--- src/rtl/game_timer_ctrl.sv ---
// game_timer_ctrl: gameplay countdown with 1 Hz prescaler, BCD display digits, bonus time and low-time blink
module game_timer_ctrl #(
    parameter int CLK_FREQ    = 31500000,
    parameter int LEVEL1_SECS = 120,
    parameter int LEVEL2_SECS = 90,
    parameter int WARN_SECS   = 10,
    parameter int BONUS_SECS  = 15
) (
    input  logic       clk,
    input  logic       resetN,
    input  logic [1:0] level_sel,
    input  logic       load,
    input  logic       game_on,
    input  logic       pause,
    input  logic       bonus,
    output logic       one_sec_pulse,
    output logic [9:0] secs_left,
    output logic [3:0] min_bcd,
    output logic [3:0] sec_tens_bcd,
    output logic [3:0] sec_ones_bcd,
    output logic       timer_ended,
    output logic       warning,
    output logic       blink
);
    localparam int CW       = (CLK_FREQ > 1) ? $clog2(CLK_FREQ) : 1;
    localparam int MAX_SECS = 599;
    localparam int B_MIN    = BONUS_SECS / 60;
    localparam int B_TENS   = (BONUS_SECS % 60) / 10;
    localparam int B_ONES   = BONUS_SECS % 10;
    localparam int L1_MIN   = LEVEL1_SECS / 60;
    localparam int L1_TENS  = (LEVEL1_SECS % 60) / 10;
    localparam int L1_ONES  = LEVEL1_SECS % 10;
    localparam int L2_MIN   = LEVEL2_SECS / 60;
    localparam int L2_TENS  = (LEVEL2_SECS % 60) / 10;
    localparam int L2_ONES  = LEVEL2_SECS % 10;

    typedef enum logic [2:0] {IDLE, LOADED, RUNNING, PAUSED, EXPIRED} state_t;

    state_t        state, nxt_state;
    logic [CW-1:0] cnt;
    logic          tick, bonus_en, dec, sat, lvl2, nxt_warn;
    logic [9:0]    nxt_secs;
    logic [3:0]    nxt_min, nxt_tens, nxt_ones;
    int            sum, ones_i, tens_i, min_i;

    assign one_sec_pulse = (cnt == CW'(CLK_FREQ - 1));

    always_comb begin
        tick     = one_sec_pulse && (state == RUNNING);
        bonus_en = bonus && !load && (state inside {LOADED, RUNNING, PAUSED});
        // a tick at zero only counts when a bonus lands with it
        dec      = tick && (secs_left != '0 || bonus_en);
        lvl2     = (level_sel == 2'd2);
        sum      = int'(secs_left) + (bonus_en ? BONUS_SECS : 0) - (dec ? 1 : 0);
        ones_i   = int'(sec_ones_bcd) + (bonus_en ? B_ONES : 0) - (dec ? 1 : 0);
        tens_i   = int'(sec_tens_bcd) + (bonus_en ? B_TENS : 0) + (ones_i < 0 ? -1 : (ones_i > 9 ? 1 : 0));
        ones_i   = ones_i < 0 ? ones_i + 10 : (ones_i > 9 ? ones_i - 10 : ones_i);
        min_i    = int'(min_bcd) + (bonus_en ? B_MIN : 0) + (tens_i < 0 ? -1 : (tens_i > 5 ? 1 : 0));
        tens_i   = tens_i < 0 ? tens_i + 6 : (tens_i > 5 ? tens_i - 6 : tens_i);
        sat      = sum > MAX_SECS;
        nxt_secs = load ? (lvl2 ? 10'(LEVEL2_SECS) : 10'(LEVEL1_SECS)) : (sat ? 10'(MAX_SECS) : 10'(sum));
        nxt_min  = load ? (lvl2 ? 4'(L2_MIN) : 4'(L1_MIN)) : (sat ? 4'd9 : 4'(min_i));
        nxt_tens = load ? (lvl2 ? 4'(L2_TENS) : 4'(L1_TENS)) : (sat ? 4'd5 : 4'(tens_i));
        nxt_ones = load ? (lvl2 ? 4'(L2_ONES) : 4'(L1_ONES)) : (sat ? 4'd9 : 4'(ones_i));
        nxt_state = state;
        case (state)
            LOADED:  nxt_state = (game_on && !pause) ? RUNNING : LOADED;
            RUNNING: nxt_state = (secs_left == '0 && !bonus_en) ? EXPIRED :
                                 ((pause || !game_on) ? PAUSED : RUNNING);
            PAUSED:  nxt_state = (game_on && !pause) ? RUNNING : PAUSED;
            default: nxt_state = state;
        endcase
        if (load) nxt_state = LOADED;
        nxt_warn = !load && (nxt_state != EXPIRED) && (nxt_secs != '0) && (int'(nxt_secs) <= WARN_SECS);
    end

    always_ff @(posedge clk) begin
        if (!resetN) begin
            state        <= IDLE;
            cnt          <= '0;
            secs_left    <= '0;
            min_bcd      <= '0;
            sec_tens_bcd <= '0;
            sec_ones_bcd <= '0;
            timer_ended  <= 1'b0;
            warning      <= 1'b0;
            blink        <= 1'b0;
        end else begin
            state        <= nxt_state;
            cnt          <= (load || one_sec_pulse) ? '0 : cnt + 1'b1;
            secs_left    <= nxt_secs;
            min_bcd      <= nxt_min;
            sec_tens_bcd <= nxt_tens;
            sec_ones_bcd <= nxt_ones;
            timer_ended  <= (nxt_state == EXPIRED);
            warning      <= nxt_warn;
            blink        <= nxt_warn ? (blink ^ (warning && one_sec_pulse)) : 1'b0;
        end
    end
endmodule

--- config.mk ---
export PLATFORM = ihp-sg13g2
export DESIGN_NAME = game_timer_ctrl
export DESIGN_NICKNAME = d
export VERILOG_FILES = /design/src/rtl/game_timer_ctrl.sv
export SDC_FILE = /design/constraint.sdc
export NUM_CORES = 1
export LEC_CHECK = 0
export ABC_AREA = 1
export BUFFER_PORTS_ARGS = -buffer_cell sg13g2_buf_4
export CORE_MARGIN = 20
export CORE_UTILIZATION = 60
export CTS_CLUSTER_DIAMETER = 100
export DETAILED_ROUTE_END_ITERATION = 16
export MAX_ROUTING_LAYER = Metal4
export PLACE_DENSITY_LB_ADDON = 0.08
export SLEW_MARGIN = 25
export SYNTH_ARGS = -nofsm -noshare
export SYNTH_HDL_FRONTEND = slang
export SYNTH_SLANG_ARGS = --single-unit
--- constraint.sdc ---
create_clock -name clk -period 3.1 [get_ports clk]
set_input_delay 0.155 -clock clk [delete_from_list [all_inputs] [get_ports clk]]
set_output_delay 0.155 -clock clk [all_outputs]
set_load 0.02 [all_outputs]
--- ihp-sg13g2_excerpts/config.mk ---
# From ihp-sg13g2/config.mk (excerpt)
# A value set with ?= is a default, which the design's own settings replace.
export DONT_USE_CELLS += \
sg13g2_lgcp_1 \
sg13g2_sighold \
sg13g2_slgcp_1 \
sg13g2_dfrbp_2
export IO_PLACER_V ?= Metal2
export IO_PLACER_H ?= Metal3
export MIN_ROUTING_LAYER    ?= Metal2
export MAX_ROUTING_LAYER    ?= Metal5
--- ihp-sg13g2_excerpts/tech.lef ---
# From ihp-sg13g2/lef/sg13g2_tech.lef (excerpt)
LAYER Metal2
  TYPE ROUTING ;
  DIRECTION VERTICAL ;
  PITCH 0.48 ;
  WIDTH 0.20 ;
END Metal2
LAYER Metal3
  TYPE ROUTING ;
  DIRECTION HORIZONTAL ;
  PITCH 0.42 ;
  WIDTH 0.20 ;
END Metal3
LAYER Metal4
  TYPE ROUTING ;
  DIRECTION VERTICAL ;
  PITCH 0.48 ;
  WIDTH 0.20 ;
END Metal4
LAYER Metal5
  TYPE ROUTING ;
  DIRECTION HORIZONTAL ;
  PITCH 0.42 ;
  WIDTH 0.20 ;
END Metal5
# From ihp-sg13g2/lef/sg13g2_stdcell.lef (excerpt)
SITE CoreSite
  CLASS CORE ;
  SIZE 0.48 BY 3.78 ;
END CoreSite
--- ihp-sg13g2_excerpts/setRC.tcl ---
# From ihp-sg13g2/setRC.tcl (excerpt)
# Resistance in kohm and capacitance in pF, per um of wire. Final timing uses extracted values instead.
set_layer_rc -layer Metal2 -resistance 2.53519E-03 -capacitance 1.69121E-04
set_layer_rc -layer Metal3 -resistance 1.54329E-03 -capacitance 1.82832E-04
set_layer_rc -layer Metal4 -resistance 6.31424E-04 -capacitance 1.66454E-04
set_layer_rc -layer Metal5 -resistance 6.84051E-04 -capacitance 8.57431E-05
set_wire_rc -signal -resistance 2.07259E-03 -capacitance 1.73072E-04
set_wire_rc -clock -resistance 2.48603E-03 -capacitance 1.44812E-04
--- ihp-sg13g2_excerpts/cells.lib ---
/* Excerpt of the cell library that the flow read, with its values unchanged. Cells: for some kinds
   of gate, the type with the most total area after synthesis of run 1. Some cells of the worst
   setup path after synthesis of run 1 are included. Some of that path's arcs have their delay
   table, with only the index points near the path's slews and loads. Other cells, attributes and
   tables are omitted. */
/* ihp-sg13g2/lib/sg13g2_stdcell_typ_1p20V_25C.lib */
library (sg13g2_stdcell_typ_1p20V_25C) {
  delay_model : table_lookup;
  capacitive_load_unit (1,pf);
  leakage_power_unit : "1pW";
  time_unit : "1ns";
  voltage_unit : "1V";
  nom_temperature : 25;
  nom_voltage : 1.2;
  operating_conditions (sg13g2_stdcell_typ_1p20V_25C) {
    process : 1;
    temperature : 25;
    voltage : 1.2;
  }
  lu_table_template (TIMING_DELAY_7x7ds1) {
    variable_1 : input_net_transition;
    variable_2 : total_output_net_capacitance;
  }
  cell (sg13g2_dfrbpq_1) {
    area : 48.9888;
    cell_leakage_power : 510.516;
    pin (Q) {
      direction : "output";
      function : "IQ";
      max_capacitance : 0.3;
      timing () {
        related_pin : "CLK";
        timing_sense : non_unate;
        timing_type : rising_edge;
        cell_rise (TIMING_DELAY_7x7ds1) {
          index_1 ("0.0186, 0.0966, 0.174");
          index_2 ("0.001, 0.0234");
          values ( \
            "0.156312, 0.221556", \
            "0.193883, 0.259702", \
            "0.219552, 0.28525" \
          );
        }
      }
    }
    pin (CLK) {
      direction : "input";
      capacitance : 0.00276968;
    }
    pin (D) {
      direction : "input";
      capacitance : 0.00141962;
    }
    pin (RESET_B) {
      direction : "input";
      capacitance : 0.00508666;
    }
    ff (IQ,IQN) {
      clear : "RESET_B'";
      clocked_on : "CLK";
      next_state : "D";
    }
  }
  cell (sg13g2_nand2_1) {
    area : 7.2576;
    cell_leakage_power : 81.2456;
    pin (Y) {
      direction : "output";
      function : "!(A*B)";
      max_capacitance : 0.3;
    }
    pin (A) {
      direction : "input";
      capacitance : 0.00288593;
    }
    pin (B) {
      direction : "input";
      capacitance : 0.00297812;
    }
  }
  cell (sg13g2_nand3_1) {
    area : 9.072;
    pin (Y) {
      direction : "output";
      function : "!(A*B*C)";
      max_capacitance : 0.3;
      timing () {
        related_pin : "A";
        timing_sense : negative_unate;
        timing_type : combinational;
        cell_rise (TIMING_DELAY_7x7ds1) {
          index_1 ("0.0186, 0.0966, 0.174, 0.3294");
          index_2 ("0.001, 0.0234");
          values ( \
            "0.0256186, 0.0893872", \
            "0.0492942, 0.132368", \
            "0.0610425, 0.166523", \
            "0.0764684, 0.219743" \
          );
        }
      }
    }
    pin (A) {
      direction : "input";
      capacitance : 0.00287977;
    }
    pin (B) {
      direction : "input";
      capacitance : 0.00300949;
    }
    pin (C) {
      direction : "input";
      capacitance : 0.00297917;
    }
  }
  cell (sg13g2_nor2_1) {
    area : 7.2576;
    cell_leakage_power : 82.9235;
    pin (Y) {
      direction : "output";
      function : "!(A+B)";
      max_capacitance : 0.3;
    }
    pin (A) {
      direction : "input";
      capacitance : 0.00304068;
    }
    pin (B) {
      direction : "input";
      capacitance : 0.00291906;
    }
  }
  cell (sg13g2_nor2b_2) {
    area : 12.7008;
    pin (Y) {
      direction : "output";
      function : "!(A+!B_N)";
      max_capacitance : 0.6;
      timing () {
        related_pin : "B_N";
        timing_sense : positive_unate;
        timing_type : combinational;
        cell_rise (TIMING_DELAY_7x7ds1) {
          index_1 ("0.0186, 0.0966");
          index_2 ("0.001, 0.0468, 0.078");
          values ( \
            "0.0785573, 0.213982, 0.30378", \
            "0.116584, 0.252127, 0.34221" \
          );
        }
      }
    }
    pin (A) {
      direction : "input";
      capacitance : 0.00567165;
    }
    pin (B_N) {
      direction : "input";
      capacitance : 0.00268047;
    }
  }
  cell (sg13g2_xnor2_1) {
    area : 14.5152;
    pin (Y) {
      direction : "output";
      function : "!(A^B)";
      max_capacitance : 0.3;
      timing () {
        related_pin : "B";
        timing_sense : non_unate;
        timing_type : combinational;
        cell_rise (TIMING_DELAY_7x7ds1) {
          index_1 ("0.0186, 0.0966");
          index_2 ("0.001, 0.0234");
          values ( \
            "0.04714, 0.18021", \
            "0.0754391, 0.216223" \
          );
        }
      }
    }
    pin (A) {
      direction : "input";
      capacitance : 0.00562179;
    }
    pin (B) {
      direction : "input";
      capacitance : 0.00508831;
    }
  }
}
== Cells and area after synthesis of run 1, for the excerpt's cell types ==
Instances and area
  dfrbpq_1: count 53, area of all instances 2596.4 um^2
  nor2_1: count 76, area of all instances 551.6 um^2
  nand2_1: count 71, area of all instances 515.3 um^2
  xnor2_1: count 35, area of all instances 508.0 um^2
  nand3_1: count 25, area of all instances 226.8 um^2
  nor2b_2: count 3, area of all instances 38.1 um^2
  types not in the excerpt (25): count 198, area of all instances 1712.8 um^2
  total: count 461, area of all instances 6149.0 um^2

== Worst setup path after synthesis of run 1, arc by arc ==
No wires, ideal clock.
Start of the path
  kind: register to register
  launch clock arrival: 0.0000 ns
Arcs
  dfrbpq_1: arc CLK -> Q, edge in and out rise -> rise, slew at the input 0.0000 ns, output load 0.0117 pF, cell delay 0.1785 ns, arrival at the output 0.1785 ns
  nand2_2: arc A -> Y, edge in and out rise -> fall, slew at the input 0.0583 ns, output load 0.0111 pF, cell delay 0.0628 ns, arrival at the output 0.2413 ns
  nor3_2: arc C -> Y, edge in and out fall -> rise, slew at the input 0.0514 ns, output load 0.0149 pF, cell delay 0.1199 ns, arrival at the output 0.3612 ns
  nand2_1: arc B -> Y, edge in and out rise -> fall, slew at the input 0.1319 ns, output load 0.0091 pF, cell delay 0.1073 ns, arrival at the output 0.4685 ns
  nor2_2: arc A -> Y, edge in and out fall -> rise, slew at the input 0.0748 ns, output load 0.0288 pF, cell delay 0.1441 ns, arrival at the output 0.6126 ns
  nand4_1: arc A -> Y, edge in and out rise -> fall, slew at the input 0.1383 ns, output load 0.0028 pF, cell delay 0.1092 ns, arrival at the output 0.7218 ns
  nand2_1: arc A -> Y, edge in and out fall -> rise, slew at the input 0.0880 ns, output load 0.0029 pF, cell delay 0.0486 ns, arrival at the output 0.7703 ns
  nand2_1: arc A -> Y, edge in and out rise -> fall, slew at the input 0.0390 ns, output load 0.0108 pF, cell delay 0.0792 ns, arrival at the output 0.8495 ns
  xnor2_1: arc B -> Y, edge in and out fall -> rise, slew at the input 0.0746 ns, output load 0.0110 pF, cell delay 0.1297 ns, arrival at the output 0.9792 ns
  nand3_1: arc C -> Y, edge in and out rise -> fall, slew at the input 0.1260 ns, output load 0.0107 pF, cell delay 0.1520 ns, arrival at the output 1.1312 ns
  nand2_2: arc B -> Y, edge in and out fall -> rise, slew at the input 0.1168 ns, output load 0.0092 pF, cell delay 0.0682 ns, arrival at the output 1.1994 ns
  nand2_2: arc A -> Y, edge in and out rise -> fall, slew at the input 0.0499 ns, output load 0.0136 pF, cell delay 0.0661 ns, arrival at the output 1.2655 ns
  nand3_1: arc A -> Y, edge in and out fall -> rise, slew at the input 0.0602 ns, output load 0.0058 pF, cell delay 0.0543 ns, arrival at the output 1.3198 ns
  nand3_1: arc A -> Y, edge in and out rise -> fall, slew at the input 0.0546 ns, output load 0.0112 pF, cell delay 0.1200 ns, arrival at the output 1.4398 ns
  nand2_2: arc A -> Y, edge in and out fall -> rise, slew at the input 0.1186 ns, output load 0.0137 pF, cell delay 0.0685 ns, arrival at the output 1.5083 ns
  xnor2_1: arc B -> Y, edge in and out rise -> rise, slew at the input 0.0556 ns, output load 0.0110 pF, cell delay 0.1214 ns, arrival at the output 1.6297 ns
  nor2_2: arc B -> Y, edge in and out rise -> fall, slew at the input 0.1238 ns, output load 0.0055 pF, cell delay 0.0529 ns, arrival at the output 1.6826 ns
  nand2_2: arc B -> Y, edge in and out fall -> rise, slew at the input 0.0351 ns, output load 0.0169 pF, cell delay 0.0540 ns, arrival at the output 1.7366 ns
  nand3_1: arc A -> Y, edge in and out rise -> fall, slew at the input 0.0534 ns, output load 0.0086 pF, cell delay 0.1030 ns, arrival at the output 1.8396 ns
  nand3_1: arc A -> Y, edge in and out fall -> rise, slew at the input 0.1055 ns, output load 0.0086 pF, cell delay 0.0797 ns, arrival at the output 1.9193 ns
  nand2_2: arc A -> Y, edge in and out rise -> fall, slew at the input 0.0678 ns, output load 0.0055 pF, cell delay 0.0521 ns, arrival at the output 1.9714 ns
  nand2_2: arc A -> Y, edge in and out fall -> rise, slew at the input 0.0380 ns, output load 0.0027 pF, cell delay 0.0278 ns, arrival at the output 1.9992 ns
  nor2b_2: arc B_N -> Y, edge in and out rise -> rise, slew at the input 0.0303 ns, output load 0.0058 pF, cell delay 0.0986 ns, arrival at the output 2.0977 ns
  nor2b_2: arc A -> Y, edge in and out rise -> fall, slew at the input 0.0473 ns, output load 0.0014 pF, cell delay 0.0278 ns, arrival at the output 2.1255 ns
At the end point
  data arrival time: 2.1255 ns
  data required time: 2.9817 ns
  path slack: 0.8563 ns

==> metrics, run 1 <==
area of the multi-input gates 3099 um2; worst slew pin tran 0.4188 ns; most numerous cell in the Yosys netlist nor2_1; Metal3 WL post-DR 4758 um; share of layout cells above drive strength 1 0.1270; Worst Path Class, Setup reg2reg; Total Routing Usage GR 0.1039; drt first pass iters 4; worst-path fanout max 8; wire length on Metal2 5516 um; CTS H-tree lvls 3; largest cells by area after synthesis dfrbpq_1 (42%), nor2_1 (9.0%), nand2_1 (8.4%); Seq/Total Area, Yosys 0.4222; Hold Violations, Final 0; Die W 141.2 um; outcome completed; register area 2596 um2; Worst setup EP type flop; syn avg cell area 13.34 um2; largest net degree at the start of global routing 9; period utilization 0.9000; initial core utilization 0.6207; synth cell count leaders nor2_1 (76), nand2_1 (71), inv_1 (63); Area Overhead vs Synth 16.17%; first-pass GRT wire length 17,060 um; placed instance area 6996 um2; routed wl Metal4 262 um; DP HPWL 8900 um; FF+latch count, synth 53; Lkg Pwr 206.5 nW; post-synth cell types 31; Syn Std Cell Area 6149 um2; Layout Skew 0.005180 ns; Design Area, Final 7143 um2; Root Buffer buf_4; post-place setup slack 0.3730 ns; PD cells 243.3 nW/um2; crit path DAT 2.88 ns; clk sink count 53; GP Congestion 0.6147; final max-slew violation count 0; drt initial violations 161; Finished Core Util 0.7211; Cells after Synth 461; fin nets 566; total CTS buffers 9; Setup-failing EPs final 0; dominant cell type by area after synthesis dfrbpq_1; PortBufs 33; Buf/Inv on CP 2; core area 9907 um2; site row count 26; RSZ-0062 raised after global routing no; Max stage delay on crit path 0.23 ns; FMAX 358.4 MHz; Post-CTS Setup Repair Bufs 0; die height 141.2 um; vias in the first global route 2,977; vias post-DR 2,954; Filler Cell Count 484; max_cap viols 0; tap cells 0; warnings from Yosys 1; DRT antenna net count 0; residual DRC count 0; max-fanout violation count 0; type of origin of the critical path flop; Final WS setup 0.3100 ns; Clock Latency Late Sink 0.23 ns; most used cell, CP nand2_1; die area 19,950 um2; CP max-delay cell dfrbpq_1; via density per instance 5.284; crit-path leading delay family simple AND/OR/NAND/NOR gates; # IOs 34; Avg WL per Cell 18.85 um; final WL 10,540 um; antenna diode count 0; cts hold-fix bufs 0; cells along the critical path nand2_2 > nand2_1 > nand2_1 > xnor2_1 > nor2b_1 > nand2b_2 > nor2b_2 > nand2_1 > nor2_2 > nand2b_2 > nor2_2 > inv_1 > nor2_1 > nand2_1 > xnor2_1 > nand2_1 > o21ai_1 > nand2_2 > inv_2 > nand2_1 > nand2_1 > nand4_1 > nand4_1 > nor3_1; Max VDD drop 0.004369 V; Final min period 2.790 ns; minimum hold slack 0.08170 ns; setup_tns 0 ns; Rel. slew slack 0.8330; Clk pin slew, worst setup/hold paths 0.05 ns; clock tree buffer depth 2; PostCTS Resize Cnt 0; global route overflow 0; antenna violations before repair 0; hold crit path type in2reg; Synth top area share 0.4222; CTS tree built; Required @ worst endpoint 3.19 ns; Main synth FF type dfrbpq_1
## per-stage QoR
stage | total power (W) | cells
2_1_floorplan | 0.001362 | 513
3_3_place_gp | 0.001487 | 547
3_5_place_dp | 0.001494 | 547
4_1_cts | 0.001747 | 559
5_1_grt | 0.001819 | 559
6_report | 0.001738 | 559
## flip-flops by register name (all words and copies together), names as in the netlist
signal	cells
blink	1
timer_ended	1
state	3
cnt	25
secs_left	10
min_bcd	4
sec_ones_bcd	4
sec_tens_bcd	4
warning	1
## logic make-up after synthesis
kind of cell / share of synthesized area
AND/OR/NAND/NOR: 0.3441
AO/OA/AOI/OAI: 0.05842
XOR/XNOR: 0.1015
flip-flops: 0.4222
buffers and inverters: 0.07259
other: 0.001180
## power breakdown
part | total, W | internal [W] | switching, W
logic | 0.000467 | 0.000194 | 0.000273
clock network | 0.000255 | 0.000110 | 0.000145
registers | 0.00102 | 0.000987 | 0.0000294
## final cells by class
class,instances,area share
timing repair buffer,40,0.07417
sequential,53,0.3635
clock inverter,3,0.002286
multi-input combinational,333,0.4338
inverter,68,0.05410
tie,53,0.05385
clock buffer,9,0.01829
## layout by cell type, fill, tap and decap left out
cell type  netlist  final
nor2b_2          3      3
nand3b_1         2      2
nor3_1          31     31
xnor2_1         35     35
inv_2            3      3
and2_1           5      5
nor3_2           1      1
xor2_1           8      8
nand2b_1         4      4
nand2_2         10     10
tiehi            1     53
nand4_1          6      6
nor2_1          76     76
nand3_1         25     25
and3_1           2      2
a21oi_2          2      2
a21oi_1         24     24
nor2_2           6      6
a21o_1           2      2
buf_4            2     42
nor2b_1          7      7
dfrbpq_1        53     53
a221oi_1         1      1
o21ai_1          8      8
inv_4            2      2
inv_1           63     66
nor4_1           2      2
nand2b_2         2      2
buf_1            3      7
nand2_1         71     71
## path summary, 6_finish.rpt
path	end	depth (start not counted)	from	slack, ns
max	blink	24	state[0]	0.31
min	timer_ended	2	resetN	0.08
max reg2reg	blink	24	state[0]	0.31
min reg2reg	cnt[0]	1	cnt[0]	0.29
## layer usage
layer / track usage / up-vias / part of all wire
Metal4: 0 / 0 / 0.025
Metal2: 0.1868 / 1263 / 0.52
Metal1: - / 1625 / -
Metal3: 0.1197 / 66 / 0.45
Metal5: - / - / 0
Note: power is estimated with default switching activity, not from simulation.
==> inputs of run 2 (changes only) <==
--- a/config.mk
+++ b/config.mk
@@ -7,7 +7,8 @@
 export LEC_CHECK = 0
 export ABC_AREA = 1
 export BUFFER_PORTS_ARGS = -buffer_cell sg13g2_buf_4
-export CORE_MARGIN = 20
+export CORE_ASPECT_RATIO = 0.6
+export CORE_MARGIN = 17
 export CORE_UTILIZATION = 60
 export CTS_CLUSTER_DIAMETER = 100
 export DETAILED_ROUTE_END_ITERATION = 16
==> run 2 against run 1 <==
Critical path depth up 3. Sequential share of layout area is 0.26 points lower. Die area shrank 7.2%. Via count rose by 4.7%. Worst hold slack got worse by 0.0092 ns. Count of clock-buffer cells in the layout unchanged. Sequential power barely moved. Worst setup slack lost 0.020 ns. Utilization increased by 1.0 points. Sequential cell count unchanged. Critical endpoint is now min_bcd[3]. Largest cell class unchanged. Largest power group unchanged.
==> metrics, run 2 (same netlist as run 1, synthesis figures left out) <==
type of origin of the critical path flop (unchanged); hold crit path type in2reg (unchanged); clock tree buffer depth 2 (unchanged); Rel. slew slack 0.8724 (was 0.8330); PortBufs 33 (unchanged); total CTS buffers 9 (unchanged); number of flip-flops in the largest register 25 (unchanged); commonest non-fill, non-tap cells in the layout nor2_1 (75), nand2_1 (71), inv_1 (66) (was nor2_1 (76), nand2_1 (71), inv_1 (66)); cts hold-fix bufs 0 (unchanged); worst-path fanout max 7 (was 8); CTS H-tree lvls 3 (unchanged); placed instance area 7004 um2 (was 6996 um2); site row count 20 (was 26); setup slack, reg-to-reg 0.29 ns (was 0.31 ns); Setup-failing EPs final 0 (unchanged); # IOs 34 (unchanged); core area 9834 um2 (was 9907 um2); share of layout cells above drive strength 1 0.1292 (was 0.1270); antenna violations before repair 0 (unchanged); largest net degree at the start of global routing 9 (unchanged); fin cells 565 (was 559); Layout Skew 0.005758 ns (was 0.005180 ns); Total Power 0.001773 W (was 0.001738 W); DP HPWL 9523 um (was 8900 um); Filler Cell Count 484 (unchanged); residual DRC count 0 (unchanged); routed wl Metal4 251 um (was 262 um); cell count of the worst reg-to-reg path 27 (was 24); drt first pass iters 4 (unchanged); wire length on Metal2 5507 um (was 5516 um); outcome completed (unchanged); CP startpoint state[2] (was state[0]); Final min period 2.810 ns (was 2.790 ns); period utilization 0.9064 (was 0.9000); Metal3 WL post-DR 5805 um (was 4758 um); first-pass GRT wire length 18,870 um (was 17,060 um); Avg WL per Cell 20.47 um (was 18.85 um); fin nets 572 (was 566); register area 2596 um2 (unchanged); clk sink count 53 (unchanged); PD cells 246.5 nW/um2 (was 243.3 nW/um2); cell count after placement 548 (was 547); CP endpoint min_bcd[3] (was blink); Clock Latency Late Sink 0.24 ns (was 0.23 ns); max-fanout violation count 0 (unchanged); Clk pin slew, worst setup/hold paths 0.05 ns (about the same); Area Overhead vs Synth 17.00% (was 16.17%); worst slew pin tran 0.3199 ns (was 0.4188 ns); global route overflow 0 (unchanged); vias post-DR 3,092 (was 2,954); Worst setup EP type flop (unchanged); CTS tree built (unchanged); commonest non-fill, non-tap cell in the layout nor2_1 (unchanged); crit-path leading delay family simple AND/OR/NAND/NOR gates (unchanged); Reg-to-Reg Start state[2] (was state[0]); drt initial violations 140 (was 161); Hold Violations, Final 0 (unchanged); Design Area, Final 7194 um2 (was 7143 um2); Largest regs cnt x25, secs_left x10 (unchanged); FMAX 355.9 MHz (was 358.4 MHz); initial core utilization 0.6253 (was 0.6207); vias in the first global route 3,260 (was 2,977); via density per instance 5.473 (was 5.284); Worst Path Class, Setup reg2reg (unchanged); final max-slew violation count 0 (unchanged); CP max-delay cell dfrbpq_1 (unchanged); area of the multi-input gates 3106 um2 (was 3099 um2); Reg with most FFs cnt (unchanged); GP Congestion 0.5827 (was 0.6147); Die W 164.7 um (was 141.2 um); crit path DAT 2.93 ns (was 2.88 ns); critical path depth 27 (was 24); Buf/Inv on CP 4 (was 2); r2r endpoint min_bcd[3] (was blink); Root Buffer buf_4 (unchanged); final WL 11,560 um (was 10,540 um); die height 112.4 um (was 141.2 um); die area 18,510 um2 (was 19,950 um2); most used cell, CP nand2_1 (unchanged); tap cells 0 (unchanged); Lkg Pwr 196.2 nW (was 206.5 nW); max_cap viols 0 (unchanged); Top Layer Used Metal4 (unchanged); DRT antenna net count 0 (unchanged); Max VDD drop 0.002297 V (was 0.004369 V); antenna diode count 0 (unchanged); hold-critical path depth 2 (unchanged); Required @ worst endpoint 3.22 ns (was 3.19 ns); Total Routing Usage GR 0.1242 (was 0.1039); Max stage delay on crit path 0.20 ns (was 0.23 ns)
## run 2: cell types whose count changed in the layout (fill, tap and decap cells not counted), sizes merged
cell and delta:
buf +6
## run 2: final cells by class
| cell class | instances | share of cell area |
|---|---|---|
| clock buffers | 9 | 0.01816 |
| clock inverters | 3 | 0.002270 |
| inverters | 68 | 0.05372 |
| multi-input cells | 333 | 0.4318 |
| flip-flops and latches | 53 | 0.3609 |
| tie cells | 53 | 0.05347 |
| repair buffers | 46 | 0.07970 |
## run 2: worst register-to-register path: cells and delay by family, from the launching register on
| kind | cells | stage delay, ns |
|---|---|---|
| and+or+nand+nor | 21 | 1.79 |
| AOI/OAI and AO/OA | 1 | 0.13 |
| buffers and inverters | 4 | 0.39 |
| xor gates and xnor gates | 1 | 0.18 |
| DFF | 1 | 0.20 |
## run 2: worst min path at each step
stage	startpoint	endpoint
5_1_grt	resetN	timer_ended
4_1_cts	resetN	timer_ended
6_report	resetN	timer_ended
3_5_place_dp	cnt[0]	cnt[0]
3_3_place_gp	cnt[0]	cnt[0]
2_1_floorplan	resetN	timer_ended
## run 2: where the power goes
part           internal [W]  total, W  switching (W)
logic              0.000198  0.000493       0.000295
clock network      0.000110  0.000265       0.000155
registers          0.000986   0.00102      0.0000293
## run 2: metal layers
metal | track usage | vias to the layer above
Metal1 | - | 1640
Metal2 | 0.1905 | 1388
Metal3 | 0.1684 | 64
Metal4 | 0 | 0
Metal5 | - | -
## run 2: repair_timing
item | CTS | global route
endpoints found under the setup margin | 0 | 9
setup buffers | 0 | 5
resized for setup | 0 | 2
## run 2: stage by stage
stage          hold WS, ns  utilization    TNS, ns  worst slack (ns)
2_1_floorplan       0.2463            -          0            0.8563
4_1_cts            0.06681       0.7271          0            0.1764
3_3_place_gp        0.2673       0.7122          0            0.3612
3_5_place_dp        0.2759       0.7122          0            0.1900
5_1_grt            0.04806       0.7316  -0.003579         -0.003579
6_report           0.07251       0.7316          0            0.2902
==> inputs of run 3 (changes only) <==
--- a/config.mk
+++ b/config.mk
@@ -13,7 +13,7 @@
 export CTS_CLUSTER_DIAMETER = 100
 export DETAILED_ROUTE_END_ITERATION = 16
 export MAX_ROUTING_LAYER = Metal4
-export PLACE_DENSITY_LB_ADDON = 0.08
+export PLACE_DENSITY_LB_ADDON = 0.25
 export SLEW_MARGIN = 25
 export SYNTH_ARGS = -nofsm -noshare
 export SYNTH_HDL_FRONTEND = slang
==> run 3 against run 2 <==
Sequential share of layout area rose by 0.10 points. Sequential cell count did not move. Register-to-register slack is essentially flat. First-iteration DRC count down 45%. Critical path type unchanged. Combinational power fell by 3%. Worst setup slack improved by 0.0080 ns. Cell area decreased by 0.28%.
==> metrics, run 3 (same netlist as run 1, synthesis figures left out) <==
Filler Cell Count 466 (was 484); Top Layer Used Metal4 (unchanged); vias post-DR 3,010 (was 3,092); via density per instance 5.346 (was 5.473); site row count 20 (unchanged); Required @ worst endpoint 3.19 ns (was 3.22 ns); PD cells 245.0 nW/um2 (was 246.5 nW/um2); GP Congestion 0.6003 (was 0.5827); drt first pass iters 4 (unchanged); first-pass GRT wire length 18,130 um (was 18,870 um); Reg with most FFs cnt (unchanged); Die W 164.7 um (unchanged); CTS tree built (unchanged); vias in the first global route 3,177 (was 3,260); PortBufs 33 (unchanged); Rel. slew slack 0.8651 (was 0.8724); PostCTS Resize Cnt 0 (unchanged); clock tree buffer depth 2 (unchanged); setup_tns 0 ns (unchanged); Area Overhead vs Synth 16.67% (was 17.00%); setup slack, reg-to-reg 0.30 ns (was 0.29 ns); type of origin of the critical path flop (unchanged); Total Routing Usage GR 0.1202 (was 0.1242); Setup-failing EPs final 0 (unchanged); global route overflow 0 (unchanged); clk sink count 53 (unchanged); final max-slew violation count 0 (unchanged); cell count after placement 547 (was 548); largest net degree at the start of global routing 9 (unchanged); total CTS buffers 9 (unchanged); worst slew pin tran 0.3383 ns (was 0.3199 ns); minimum hold slack 0.07123 ns (was 0.07251 ns); antenna diode count 0 (unchanged); CP startpoint state[2] (unchanged); initial core utilization 0.6253 (unchanged); Final min period 2.802 ns (was 2.810 ns); die height 112.4 um (unchanged); commonest non-fill, non-tap cells in the layout nor2_1 (76), nand2_1 (71), inv_1 (66) (was nor2_1 (75), nand2_1 (71), inv_1 (66)); Avg WL per Cell 19.97 um (was 20.47 um); Clock Latency Late Sink 0.24 ns (about the same); outcome completed (unchanged); CP endpoint sec_ones_bcd[2] (was min_bcd[3]); cts hold-fix bufs 0 (unchanged); max-fanout violation count 0 (unchanged); FMAX 356.9 MHz (was 355.9 MHz); Total Power 0.001758 W (was 0.001773 W); Max VDD drop 0.004816 V (was 0.002297 V); Reg-to-Reg Start state[2] (unchanged); Worst Path Class, Setup reg2reg (unchanged); # IOs 34 (unchanged); wire length on Metal2 5279 um (was 5507 um); Largest regs cnt x25, secs_left x10 (unchanged); commonest non-fill, non-tap cell in the layout nor2_1 (unchanged); die area 18,510 um2 (unchanged); Worst setup EP type flop (unchanged); share of layout cells above drive strength 1 0.1279 (was 0.1292); Clk pin slew, worst setup/hold paths 0.05 ns (about the same); Finished Core Util 0.7295 (was 0.7316); period utilization 0.9038 (was 0.9064); Layout Skew 0.007590 ns (was 0.005758 ns); crit path DAT 2.90 ns (was 2.93 ns); final WL 11,240 um (was 11,560 um); Lkg Pwr 201.8 nW (was 196.2 nW); drt initial violations 77 (was 140); DP HPWL 9295 um (was 9523 um); Root Buffer buf_4 (unchanged); CTS H-tree lvls 3 (unchanged); cell count of the worst reg-to-reg path 23 (was 27); residual DRC count 0 (unchanged); core area 9834 um2 (unchanged); Hold Violations, Final 0 (unchanged); fin nets 570 (was 572); max_cap viols 0 (unchanged); hold-critical path depth 2 (unchanged); fin cells 563 (was 565); Metal3 WL post-DR 5654 um (was 5805 um); routed wl Metal4 310 um (was 251 um); r2r endpoint sec_ones_bcd[2] (was min_bcd[3]); worst-path fanout max 7 (unchanged); number of flip-flops in the largest register 25 (unchanged); tap cells 0 (unchanged); hold crit path type in2reg (unchanged); antenna violations before repair 0 (unchanged); DRT antenna net count 0 (unchanged)
run 3: cell types whose count changed in the layout (fill, tap and decap cells not counted), sizes merged:
cell,previous run,this run
buf,55,53
run 3: worst min-delay path by stage:
stage	startpoint	to
final	resetN	timer_ended
after global routing	resetN	timer_ended
after CTS	resetN	timer_ended
after floorplan	resetN	timer_ended
after detailed placement	cnt[0]	cnt[0]
after global placement	cnt[0]	cnt[0]
run 3: power by group:
part | internal [W] | switching (W)
Clock | 0.000110 | 0.000153
Combinational | 0.000194 | 0.000285
Sequential | 0.000986 | 0.0000290
run 3: worst max-delay path, stage by stage (launching register included):
cell      delay [ns]
dfrbpq_1        0.21
inv_4           0.04
nand2_1         0.08
nand2_1         0.07
nand2_1         0.17
buf_1           0.18
inv_1           0.10
nand2_1         0.11
nor2b_1         0.11
nand2_1         0.10
nor2_1          0.10
inv_1           0.05
nor2_1          0.09
inv_1           0.05
nor2_1          0.09
xnor2_1         0.12
xnor2_1         0.12
nand2_1         0.09
o21ai_1         0.06
buf_2           0.12
nand2_2         0.11
nor2_1          0.18
inv_1           0.20
nor3_1          0.13
run 3: layer usage:
| layer | vias to the layer above | GRT usage |
|---|---|---|
| Metal5 | - | - |
| Metal4 | 0 | 0 |
| Metal3 | 58 | 0.1575 |
| Metal2 | 1317 | 0.1918 |
| Metal1 | 1635 | - |
run 3: final cells by class:
class	instances	area, um2	share of cell area
multi-input cells	333	3099	0.4320
repair buffers	44	560.7	0.07815
inverters	68	386.5	0.05387
clock inverters	3	16.33	0.002276
tie cells	53	384.7	0.05362
flip-flops and latches	53	2596	0.3619
clock buffers	9	130.6	0.01821
run 3: what timing repair did:
| item | in CTS | in global routing |
|---|---|---|
| endpoints found under the setup margin | 0 | 12 |
| hold endpoints to repair | 0 | 0 |
| setup buffers | 0 | 4 |
run 3: metrics by stage:
stage | instance area [um2] | setup WS [ns]
after floorplan | 6526 | 0.8563
after global placement | 6996 | 0.2236
after detailed placement | 6996 | 0.05389
after CTS | 7143 | 0.02670
after global routing | 7174 | -0.002424
final | 7174 | 0.2981
